`src/rtl/vec_pipe_stage.sv`:
```
// vec_pipe_stage: elastic pipeline register with a 2-entry skid buffer.
//
// The stage sits between two datapath stages. It carries the vector payload
// and the packed control bundle, and it lets the stages on either side stall
// independently. in_ready comes from a flop, so it never has a combinational
// path from out_ready.
//
// Ports
//   clk, rst        clock; synchronous active-high reset
//   flush           discard every buffered entry (flush wins over all but rst)
//   in_valid/ready  upstream handshake (in_ready is registered)
//   in_data/ctrl    upstream payload and control bundle
//   out_valid/ready downstream handshake
//   out_data/ctrl   payload and control to the next stage (ctrl is 0 on bubbles)
//   occupancy       number of buffered entries, 0..2
//
// Optional build macro VEC_PIPE_STAGE_STATS_EN adds the stall_cnt and
// xfer_cnt outputs. These are saturating 16-bit counters, and only rst clears them.
//
// state | meaning
// ------+----------------------------------------------
// EMPTY | nothing buffered, out_valid=0
// ONE   | main register holds the head beat
// TWO   | main holds the head, skid holds the next beat, in_ready=0
module vec_pipe_stage #(
  parameter int LANES  = 6,
  parameter int LANE_W = 8,
  parameter int CTRL_W = 8
) (
  input  logic                      clk,
  input  logic                      rst,
  input  logic                      flush,
  input  logic                      in_valid,
  output logic                      in_ready,
  input  logic [LANES*LANE_W-1:0]   in_data,
  input  logic [CTRL_W-1:0]         in_ctrl,
  output logic                      out_valid,
  input  logic                      out_ready,
  output logic [LANES*LANE_W-1:0]   out_data,
  output logic [CTRL_W-1:0]         out_ctrl,
  output logic [1:0]                occupancy
`ifdef VEC_PIPE_STAGE_STATS_EN
  ,
  output logic [15:0]               stall_cnt,
  output logic [15:0]               xfer_cnt
`endif
);

  localparam int DW = LANES * LANE_W;

  typedef enum logic [1:0] {
    ST_EMPTY = 2'd0,
    ST_ONE   = 2'd1,
    ST_TWO   = 2'd2
  } state_t;

  state_t            state, state_nxt;
  logic [DW-1:0]     main_data, skid_data;
  logic [CTRL_W-1:0] main_ctrl, skid_ctrl;
  logic              in_acc, out_acc;
  logic              load_main_in, load_main_skid, load_skid;

  assign out_valid = (state != ST_EMPTY);
  assign out_data  = main_data;
  assign out_ctrl  = main_ctrl;
  assign occupancy = state;
  assign in_acc    = in_valid & in_ready;
  assign out_acc   = out_valid & out_ready;

  always_comb begin
    state_nxt      = state;
    load_main_in   = 1'b0;
    load_main_skid = 1'b0;
    load_skid      = 1'b0;
    case (state)
      ST_EMPTY: begin
        if (in_acc) begin
          load_main_in = 1'b1;
          state_nxt    = ST_ONE;
        end
      end
      ST_ONE: begin
        if (in_acc && out_acc) begin
          load_main_in = 1'b1;
        end else if (in_acc) begin
          load_skid = 1'b1;
          state_nxt = ST_TWO;
        end else if (out_acc) begin
          state_nxt = ST_EMPTY;
        end
      end
      ST_TWO: begin
        if (out_acc) begin
          load_main_skid = 1'b1;
          state_nxt      = ST_ONE;
        end
      end
      default: state_nxt = ST_EMPTY;
    endcase
    // A beat handshaken in the flush cycle is accepted but dropped here.
    if (flush) begin
      state_nxt      = ST_EMPTY;
      load_main_in   = 1'b0;
      load_main_skid = 1'b0;
      load_skid      = 1'b0;
    end
  end

  always_ff @(posedge clk) begin
    if (rst) begin
      state     <= ST_EMPTY;
      in_ready  <= 1'b1;
      main_data <= '0;
      main_ctrl <= '0;
      skid_data <= '0;
      skid_ctrl <= '0;
    end else begin
      state    <= state_nxt;
      in_ready <= (state_nxt != ST_TWO);
      if (flush) begin
        main_data <= '0;
        main_ctrl <= '0;
        skid_data <= '0;
        skid_ctrl <= '0;
      end else begin
        if (load_main_in) begin
          main_data <= in_data;
          main_ctrl <= in_ctrl;
        end else if (load_main_skid) begin
          main_data <= skid_data;
          main_ctrl <= skid_ctrl;
        end else if (state_nxt == ST_EMPTY) begin
          // Bubbles must not carry write enables downstream.
          main_ctrl <= '0;
        end
        if (load_skid) begin
          skid_data <= in_data;
          skid_ctrl <= in_ctrl;
        end
      end
    end
  end

`ifdef VEC_PIPE_STAGE_STATS_EN
  always_ff @(posedge clk) begin
    if (rst) begin
      stall_cnt <= '0;
      xfer_cnt  <= '0;
    end else begin
      if (out_valid && !out_ready && (stall_cnt != 16'hFFFF))
        stall_cnt <= stall_cnt + 16'd1;
      if (out_acc && (xfer_cnt != 16'hFFFF))
        xfer_cnt <= xfer_cnt + 16'd1;
    end
  end
`endif

endmodule

```
`config.mk`:
```
export PLATFORM = ihp-sg13g2
export DESIGN_NAME = vec_pipe_stage
export DESIGN_NICKNAME = d
export VERILOG_FILES = /design/src/rtl/vec_pipe_stage.sv
export SDC_FILE = /design/constraint.sdc
export NUM_CORES = 1
export LEC_CHECK = 0
export BUFFER_PORTS_ARGS = -buffer_cell sg13g2_buf_2
export CAP_MARGIN = 25
export CORE_ASPECT_RATIO = 1.75
export CORE_MARGIN = 25
export CORE_UTILIZATION = 55
export DETAILED_ROUTE_END_ITERATION = 10
export HOLD_SLACK_MARGIN = 0.08
export PLACE_DENSITY = 0.81
export RECOVER_POWER = 25
export SYNTH_ARGS = -nofsm -noshare
export SYNTH_HDL_FRONTEND = slang
export SYNTH_SLANG_ARGS = --single-unit
```
`constraint.sdc`:
```
create_clock -name clk -period 1.3 [get_ports clk]
set_input_delay 0.195 -clock clk [delete_from_list [all_inputs] [get_ports clk]]
set_output_delay 0.195 -clock clk [all_outputs]
set_load 0.05 [all_outputs]
```
==> flow_metrics.tcl, run 1 <==
set metrics [dict create \
    maxSlewHeadroom_pct 88.0 \
    clk_pin_slew_ps 20 \
    synth_seq_cells 115 \
    final_cells 917 \
    crit_fanout 6 \
    grt_pass1_vias 5326 \
    post-dp-hpwl_um 17100 \
    cts_buffer_depth 3 \
    tns_ps 0 \
    status "finished with violations" \
    clock-root-buffer "buf_8" \
    switching_power_mw 1.80 \
    maxCapViolations 0 \
    placedCellCount 797 \
    hold_class "in2reg" \
    critPathCaptureType "flop" \
    crit_type "reg2reg" \
    num_vias 5204 \
    yosys.cell_types.count 26 \
    ant_nets 0 \
    coreArea_sq_um 18100 \
    fp.dieArea_sq_um 35100 \
    wl_metal2_um 14500 \
    cp-start-kind "flop" \
    antenna_found_initial 0 \
    hold_viol 0 \
    slew_viol_final 0 \
    nNetsFinal 967 \
    leakagePower_nw 343 \
    synth_common_cells "115 x dfrbpq_1, 114 x nand2_1, 64 x a21oi_1" \
    postSynthCellCount 530 \
    synth-main-ff-cell "dfrbpq_1" \
    p_sw_share_pct 17.1 \
    cp.arrival_ps 1490 \
    rows 47 \
    wl_per_cell_um 26.9 \
    wl_metal3_um 9250 \
    cts_buffers 49 \
    initial_core_util_pct 56.1 \
    yosys.area.top_type_share_pct 55.6 \
    die_width_um 153 \
    path_buf_inv 3 \
    dr.pass1.iters 5 \
    vias_per_cell 5.68 \
    tap_cells 0 \
    yosysMostFrequentCell "dfrbpq_1" \
    avgSynthCellArea_sq_um 19.1 \
    h-tree-depth 5 \
    drc 0 \
    antenna_cells 0 \
    fin_crit_sh_pct 97.2 \
    power_density_nw_per_um2 723 \
    wl_metal4_um 844 \
    max-vdd-ir-drop_mv 14.6 \
    grt_max_degree 17 \
    p_clk_share_pct 48.5 \
    worst_path_max_delay_cell "dfrbpq_1" \
    yosysTopAreaCell "dfrbpq_1" \
    fin_hold_ws_ps 227 \
    fmax_mhz 791 \
    synth_area_sq_um 10100 \
    finClkSkew_ps 8.95 \
    first_iter_violations 263 \
    place_congestion 0.513 \
    drive_gt1_share_pct 28.5 \
    p_seq_share_pct 46.1 \
    ys_seq_area_share_pct 55.6 \
    grt.total_usage_pct 9.55 \
    finalSetupViolations 0 \
    yosysWarnings 1 \
    insertion_delay_ps 360 \
    synthTopCellsByArea "dfrbpq_1 56%, nand2_1 8.2%, nand3b_1 6.4%, a21oi_1 5.7%, a21oi_2 5.7%" \
    violations "max-fanout violations" \
    cts_tree "done" \
    routed_wl_um 24700 \
    io_pins 121 \
    max_stage_delay_ps 210 \
    grt_overflow_total 0 \
    period_needed_ps 1260 \
    die_h_um 230 \
    synthToLayoutAreaGrowth_pct 44.2 \
    port_buffers 120 \
    crit_path_cell_trace "nand3b_1, buf_4, nor3_2, buf_4, buf_1, nand2_1, a21oi_1" \
    fanout_violations 1 \
    path_delay_family "buffers and inverters" \
    intPower_mw 8.77 \
    grt_pass1_wl_um 37500 \
    pwr-share-comb_pct 5.4 \
    critPathMostFrequentCell "buf_4" \
    crit_required_ps 1530 \
    cts.sinks 115 \
    tightest_slew_ps 300 \
]
-- layer usage --
| layer | global-route usage, % | vias to the layer above | share of wire, % |
|---|---|---|---|
| Metal1 | - | 2628 | - |
| Metal5 | 0 | - | 0.069 |
| Metal4 | 0.302 | 3 | 3.4 |
| Metal2 | 27.5 | 2425 | 59 |
| Metal3 | 12.4 | 148 | 38 |
-- repair_timing --
action,in CTS,in global routing
hold endpoints to repair,106,0
endpoints found under the setup margin,0,38
setup buffers,0,1
hold buffers,57,0
gates resized for setup,0,5
-- metrics by stage --
step / power, mW / cell area (sq um) / utilization (%) / setup WS (ps)
3_3_place_gp: 5.33 / 12100 / 66.9 / 95.3
2_1_floorplan: 5.19 / 11000 / - / 121
3_5_place_dp: 5.34 / 12100 / 66.9 / 35.8
5_1_grt: 10.8 / 14600 / 80.9 / -22.0
6_report: 10.6 / 14600 / 80.9 / 36.0
4_1_cts: 10.6 / 14600 / 80.7 / 40.0
-- path summary, 6_finish.rpt --
kind | start | endpoint | slack (ps) | depth (start not counted)
setup / recovery | occupancy[1]$_SDFF_PP0_ | skid_data[45]$_SDFFE_PP0P_ | 40 | 7
hold / removal | in_valid | occupancy[0]$_SDFF_PP0_ | 230 | 5
setup reg to reg | occupancy[1]$_SDFF_PP0_ | skid_data[45]$_SDFFE_PP0P_ | 40 | 7
hold reg to reg | skid_data[34]$_SDFFE_PP0P_ | skid_data[34]$_SDFFE_PP0P_ | 290 | 2
-- cell families after synthesis --
| logic type | Yosys count | synth area share [%] |
|---|---|---|
| other cells | 1 | 0.0716 |
| buf+inv | 57 | 8.59 |
| compound gates | 162 | 17.9 |
| mux | 2 | 0.358 |
| xor+xnor | 1 | 0.143 |
| simple gates | 192 | 17.4 |
| flops | 115 | 55.6 |
-- worst reg2reg max path, stage by stage, from the launching register on --
cell and delay, ps:
dfrbpq_1 210, nand3b_1 130, buf_4 110, nor3_2 170, buf_4 170, buf_1 140
nand2_1 90, a21oi_1 100
-- cell type report --
cell class	instances	area (sq um)
repair buffers	264	2920
inverters	4	29.0
flip-flops and latches	115	5640
tie cells	115	835
fillers	670	3460
multi-input cells	357	3630
clock buffers	49	1500
clock inverters	13	70.8
-- state kept, by name (all words and copies together), names as in the netlist --
signal	flops
occupancy	2
skid_ctrl	8
out_ctrl	8
out_data	48
in_ready	1
skid_data	48
-- cell usage in the layout, fill, tap and decap left out, types with 2 or more instances in the layout --
| cell type | Yosys | final |
|---|---|---|
| a21oi_1 | 64 | 64 |
| a21oi_2 | 40 | 40 |
| a221oi_1 | 8 | 8 |
| a22oi_1 | 49 | 49 |
| buf_1 | 14 | 46 |
| buf_16 | 0 | 16 |
| buf_2 | 8 | 141 |
| buf_4 | 7 | 11 |
| buf_8 | 24 | 42 |
| dfrbpq_1 | 115 | 114 |
| dlygate4sd3_1 | 0 | 57 |
| inv_1 | 2 | 15 |
| mux2_1 | 2 | 2 |
| nand2_1 | 114 | 114 |
| nand3b_1 | 51 | 51 |
| nor2_1 | 9 | 9 |
| nor3_1 | 7 | 7 |
| nor3_2 | 6 | 6 |
| tiehi | 1 | 115 |
-- power groups by stage --
stage	combinational (mW)	clock, mW	sequential, mW
2_1_floorplan	0.233	0	4.96
3_3_place_gp	0.430	0	4.90
3_5_place_dp	0.439	0	4.90
4_1_cts	0.550	5.14	4.87
5_1_grt	0.616	5.35	4.87
6_report	0.572	5.13	4.87
Note: power is estimated with default switching activity, not from simulation.
==> inputs of run 2 (changes only) <==
--- a/config.mk
+++ b/config.mk
@@ -9,10 +9,9 @@
 export CAP_MARGIN = 25
 export CORE_ASPECT_RATIO = 1.75
 export CORE_MARGIN = 25
-export CORE_UTILIZATION = 55
+export CORE_UTILIZATION = 32
 export DETAILED_ROUTE_END_ITERATION = 10
 export HOLD_SLACK_MARGIN = 0.08
-export PLACE_DENSITY = 0.81
 export RECOVER_POWER = 25
 export SYNTH_ARGS = -nofsm -noshare
 export SYNTH_HDL_FRONTEND = slang
==> run 2 against run 1 <==
Compared with the run above:
- the run still ends with max-fanout violations unresolved
- cell area down 1.4%
- via count down 5.6%
- sequential cell count unchanged
- highest routed layer is now Metal4
==> flow_metrics.tcl, run 2 (same netlist as run 1, synthesis figures left out) <==
set metrics [dict create \
    cts.sinks 115 \
    finClkSkew_ps 11.6 \
    num_vias 4915 \
    crit_type "in2reg" \
    layout_commonest_cell "tiehi" \
    fanout_violations 1 \
    hold_viol 0 \
    r2r_end "out_data[38]$_SDFFE_PP0P_" \
    hold_class "in2reg" \
    power_density_nw_per_um2 732 \
    cp-start-kind "input port" \
    final_cell_area_sq_um 14400 \
    rsz0062_at_grt "false" \
    post-dp-hpwl_um 17500 \
    grt_pass1_wl_um 35200 \
    multi_input_area_sq_um 3630 \
    r2r-start "occupancy[1]$_SDFF_PP0_" \
    nNetsFinal 962 \
    crit_path_cell_trace "dlygate4sd3_1, buf_2, nand2b_1, nand3b_1, buf_2, buf_1, nand3b_1, a21oi_2" \
    crit_required_ps 1530 \
    drc 0 \
    tap_cells 0 \
    rows 61 \
    path_delay_family "buffers and inverters" \
    crit_path_end "out_data[38]$_SDFFE_PP0P_" \
    finalSetupViolations 0 \
    fp.dieArea_sq_um 52700 \
    rrSetupSlack_ps 100 \
    holdPathStages 3 \
    clock-root-buffer "buf_8" \
    final_cell_mix "115 x tiehi, 114 x dfrbpq_1, 113 x nand2_1" \
    die_h_um 286 \
    placedInstanceArea_sq_um 12000 \
    worstRegToRegCells 7 \
    insertion_delay_ps 370 \
    place_congestion 0.511 \
    ant_nets 0 \
    grt_overflow_total 0 \
    first_iter_violations 291 \
    synthToLayoutAreaGrowth_pct 42.1 \
    period_needed_ps 1240 \
    grt_max_degree 17 \
    tightest_slew_ps 315 \
    worst_path_max_delay_cell "dlygate4sd3_1" \
    dr.pass1.iters 4 \
    path_buf_inv 4 \
    cts_buffers 49 \
    antenna_cells 0 \
    slew_viol_final 0 \
    fin_crit_sh_pct 95.1 \
    antenna_found_initial 0 \
    vias_per_cell 5.39 \
    coreArea_sq_um 30900 \
    cp_num_cells 8 \
    grt_pass1_vias 5039 \
    regArea_sq_um 5640 \
    critPathCaptureType "flop" \
    io_pins 121 \
    maxCapViolations 0 \
    nFillCells 1850 \
    max-vdd-ir-drop_mv 39.4 \
    die_width_um 185 \
    leakagePower_nw 1120 \
    h-tree-depth 5 \
    grt.total_usage_pct 6.04 \
    cp.arrival_ps 1470 \
    cts_tree "done" \
    port_buffers 120 \
    clk_pin_slew_ps 30 \
    initial_core_util_pct 32.8 \
    maxSlewHeadroom_pct 87.4 \
    routed_wl_um 23200 \
    status "finished with violations" \
    cts_buffer_depth 3 \
    max_stage_delay_ps 390 \
    violations "max-fanout violations" \
    timing.critical_path.from "out_ready" \
    fin_util_pct 46.7 \
    drive_gt1_share_pct 23.1 \
    wl_per_cell_um 25.4 \
    fmax_mhz 809 \
    crit_fanout 8 \
]
## run 2: cell types whose count changed in the layout (fill, tap and decap cells not counted), sizes merged
cell / change
buf: -5
## run 2: final cells by class
class                      instances  share of cell area (%)
tie                              115                    5.79
sequential                       115                    39.1
inverter                           4                   0.214
clock inverter                    13                   0.491
multi-input combinational        357                    25.2
clock buffer                      49                    10.4
timing repair buffer             259                    18.8
## run 2: worst register-to-register path: cells and delay by family, from the launching register on
| kind | cells | stage delay [ps] |
|---|---|---|
| AOI/OAI and AO/OA | 1 | 90 |
| buffers and inverters | 3 | 470 |
| DFF | 1 | 190 |
| and+or+nand+nor | 3 | 330 |
## run 2: how the worst min path moves through the flow
stage	start	end	slack, ps
floorplan	skid_ctrl[0]$_SDFFE_PP0P_	skid_ctrl[0]$_SDFFE_PP0P_	280
global placement	skid_ctrl[2]$_SDFFE_PP0P_	skid_ctrl[2]$_SDFFE_PP0P_	280
detailed placement	skid_ctrl[3]$_SDFFE_PP0P_	skid_ctrl[3]$_SDFFE_PP0P_	290
CTS	rst	skid_data[22]$_SDFFE_PP0P_	100
global route	rst	skid_data[22]$_SDFFE_PP0P_	90
finish	rst	skid_data[22]$_SDFFE_PP0P_	100
## run 2: timing repair
action,in CTS,in global routing
hold buffers,57,0
hold endpoints to repair,114,0
setup buffers,0,1
endpoints found under the setup margin,1,60
gates resized for setup,1,5
## run 2: routing by layer
layer | global-route usage, % | up-vias | wire, um
Metal2 | 16.7 | 2203 | 13300
Metal1 | - | 2612 | -
Metal4 | 0.0762 | 0 | 693
Metal5 | 0 | - | 0
Metal3 | 8.33 | 100 | 9170
## run 2: power by group
| part | switching [mW] | total (mW) | internal (mW) |
|---|---|---|---|
| sequential | 0.0162 | 4.87 | 4.85 |
| clock | 1.47 | 5.14 | 3.67 |
| combinational | 0.309 | 0.540 | 0.231 |
| total | 1.79 | 10.5 | 8.75 |
## run 2: stage by stage
stage	total power, mW	TNS [ps]	worst slack [ps]	hold WS, ps	std cells
after CTS	10.6	0	31.1	97.4	911
after global placement	5.34	0	4.71	283	792
after detailed placement	5.34	-42.9	-25.2	290	792
final	10.5	0	63.4	104	912
after global routing	10.9	0	1.56	91.0	912
after floorplan	5.19	0	121	278	644
==> inputs of run 3 (changes only) <==
--- a/config.mk
+++ b/config.mk
@@ -10,6 +10,7 @@
 export CORE_ASPECT_RATIO = 1.75
 export CORE_MARGIN = 25
 export CORE_UTILIZATION = 32
+export CTS_CLUSTER_SIZE = 6
 export DETAILED_ROUTE_END_ITERATION = 10
 export HOLD_SLACK_MARGIN = 0.08
 export RECOVER_POWER = 25
==> constraint.sdc (replaced) <==
create_clock -name clk -period 1.55 [get_ports clk]
set_input_delay 0.2325 -clock clk [delete_from_list [all_inputs] [get_ports clk]]
set_output_delay 0.2325 -clock clk [all_outputs]
set_load 0.05 [all_outputs]
==> run 3 against run 2 <==
Compared with the run above:
- the flow still finishes with violations (max-fanout violations)
- total power down 16%
- cell count down 0.44%
- combinational power down 17%
- wire length down 1.5%
- cell area down 0.57%
- register-to-register slack better by 99 ps
- die area unchanged
- non-clock buffer count down 4
- via count down 2.8%
- sequential power down 16%
- critical endpoint is now out_data[23]$_SDFFE_PP0P_
- highest routed layer is now Metal5
==> flow_metrics.tcl, run 3 (same netlist as run 1, synthesis figures left out) <==
set metrics [dict create \
    worst_path_max_delay_cell "nand3b_1" \
    worstRegToRegCells 6 \
    die_h_um 286 \
    clock-root-buffer "buf_8" \
    maxCapViolations 0 \
    crit_path_end "out_data[23]$_SDFFE_PP0P_" \
    die_width_um 185 \
    drc 0 \
    leakagePower_nw 1120 \
    cts_buffer_depth 3 \
    power_density_nw_per_um2 615 \
    fmax_mhz 740 \
    tns_ps 0 \
    cts_tree "done" \
    first_iter_violations 233 \
    clk_pin_slew_ps 20 \
    routed_wl_um 22800 \
    grt.total_usage_pct 5.98 \
    max_stage_delay_ps 270 \
    fp.dieArea_sq_um 52700 \
    ant_nets 0 \
    tightest_slew_ps 328 \
    synthToLayoutAreaGrowth_pct 41.3 \
    crit_type "reg2reg" \
    crit_path_cell_trace "nand3b_1, nor3_2, buf_2, buf_1, a22oi_1, a21oi_1" \
    tap_cells 0 \
    final_cell_mix "115 x dfrbpq_1, 115 x tiehi, 114 x nand2_1" \
    coreArea_sq_um 30900 \
    max-vdd-ir-drop_mv 10.3 \
    crit_fanout 8 \
    grt_max_degree 17 \
    post-dp-hpwl_um 17700 \
    insertion_delay_ps 360 \
    pwr-share-comb_pct 5.1 \
    antenna_found_initial 0 \
    hold_class "in2reg" \
    switching_power_mw 1.47 \
    h-tree-depth 5 \
    fanout_violations 1 \
    grt_pass1_wl_um 35100 \
    drive_gt1_share_pct 21.1 \
    path_buf_inv 2 \
    critPathCaptureType "flop" \
    crit_required_ps 1780 \
    intPower_mw 7.34 \
    status "finished with violations" \
    cts.sinks 115 \
    cp_num_cells 6 \
    path_delay_family "simple AND/OR/NAND/NOR gates" \
    violations "max-fanout violations" \
    slew_viol_final 0 \
    dr.pass1.iters 4 \
    period_needed_ps 1350 \
    wl_per_cell_um 25.2 \
    cp.arrival_ps 1580 \
    place_congestion 0.506 \
    vias_per_cell 5.26 \
    num_vias 4776 \
    io_pins 121 \
    p_sw_share_pct 16.7 \
    grt_pass1_vias 5074 \
    maxSlewHeadroom_pct 86.9 \
    port_buffers 120 \
    cp-start-kind "flop" \
    p_seq_share_pct 46.3 \
    r2r_end "out_data[23]$_SDFFE_PP0P_" \
    r2r-start "occupancy[1]$_SDFF_PP0_" \
    finClkSkew_ps 5.88 \
    rsz0062_at_grt "false" \
    hold_viol 0 \
    antenna_cells 0 \
    p_clk_share_pct 48.6 \
    postCtsSetupRepairBufs 0 \
    fin_crit_sh_pct 87.2 \
    total_power_mw 8.81 \
    timing.critical_path.from "occupancy[1]$_SDFF_PP0_" \
    finalSetupViolations 0 \
    nNetsFinal 958 \
    rows 61 \
    cts_buffers 49 \
    rrSetupSlack_ps 200 \
    initial_core_util_pct 32.8 \
    grt_overflow_total 0 \
]
==> run 3: what timing repair did <==
action                                 4_1_cts  5_1_grt
endpoints found under the hold margin       74        0
hold buffers                                57        0
resized for setup                            0        0
==> run 3: worst min-delay path by stage <==
stage	start	endpoint	slack, ps	depth (start not counted)
after floorplan	skid_ctrl[0]$_SDFFE_PP0P_	skid_ctrl[0]$_SDFFE_PP0P_	280	2
after global placement	skid_ctrl[7]$_SDFFE_PP0P_	skid_ctrl[7]$_SDFFE_PP0P_	280	2
after detailed placement	skid_ctrl[0]$_SDFFE_PP0P_	skid_ctrl[0]$_SDFFE_PP0P_	290	2
after CTS	rst	skid_data[22]$_SDFFE_PP0P_	160	3
after global routing	rst	skid_data[22]$_SDFFE_PP0P_	150	3
final	rst	skid_data[25]$_SDFFE_PP0P_	160	3
==> run 3: layout make-up <==
class / instances / area [sq um]
fillers: 1845 / 16500
flip-flops and latches: 115 / 5630
multi-input cells: 357 / 3630
repair buffers: 255 / 2630
clock buffers: 49 / 1500
tie cells: 115 / 835
clock inverters: 13 / 70.8
inverters: 4 / 29.0
==> run 3: power by group through the flow <==
stage	clock [mW]	sequential [mW]	combinational [mW]
after floorplan	0	4.16	0.195
after global placement	0	4.11	0.364
after detailed placement	0	4.11	0.365
after CTS	4.33	4.08	0.458
after global routing	4.51	4.08	0.494
final	4.28	4.08	0.450
==> run 3: stage by stage <==
stage	cell area, sq um	util [%]	worst slack, ps	hold WS (ps)	cells
2_1_floorplan	11000	-	371	278	644
6_report	14300	46.4	199	161	908
4_1_cts	14400	46.7	176	158	908
5_1_grt	14300	46.4	79.3	146	908
3_3_place_gp	11900	38.6	131	282	789
3_5_place_dp	11900	38.6	117	286	789
==> run 3: metal layers <==
| metal | track usage [%] | wire (um) | up-vias |
|---|---|---|---|
| Metal4 | 0.0593 | 785 | 4 |
| Metal5 | 0 | 11 | - |
| Metal3 | 8.36 | 8880 | 80 |
| Metal1 | - | - | 2594 |
| Metal2 | 16.4 | 13200 | 2098 |
==> run 3: worst register-to-register path, stage by stage, from the launching register on <==
cell and delay (ps):
dfrbpq_1 210, nand3b_1 270, nor3_2 160, buf_2 180, buf_1 210, a22oi_1 120, a21oi_1 80
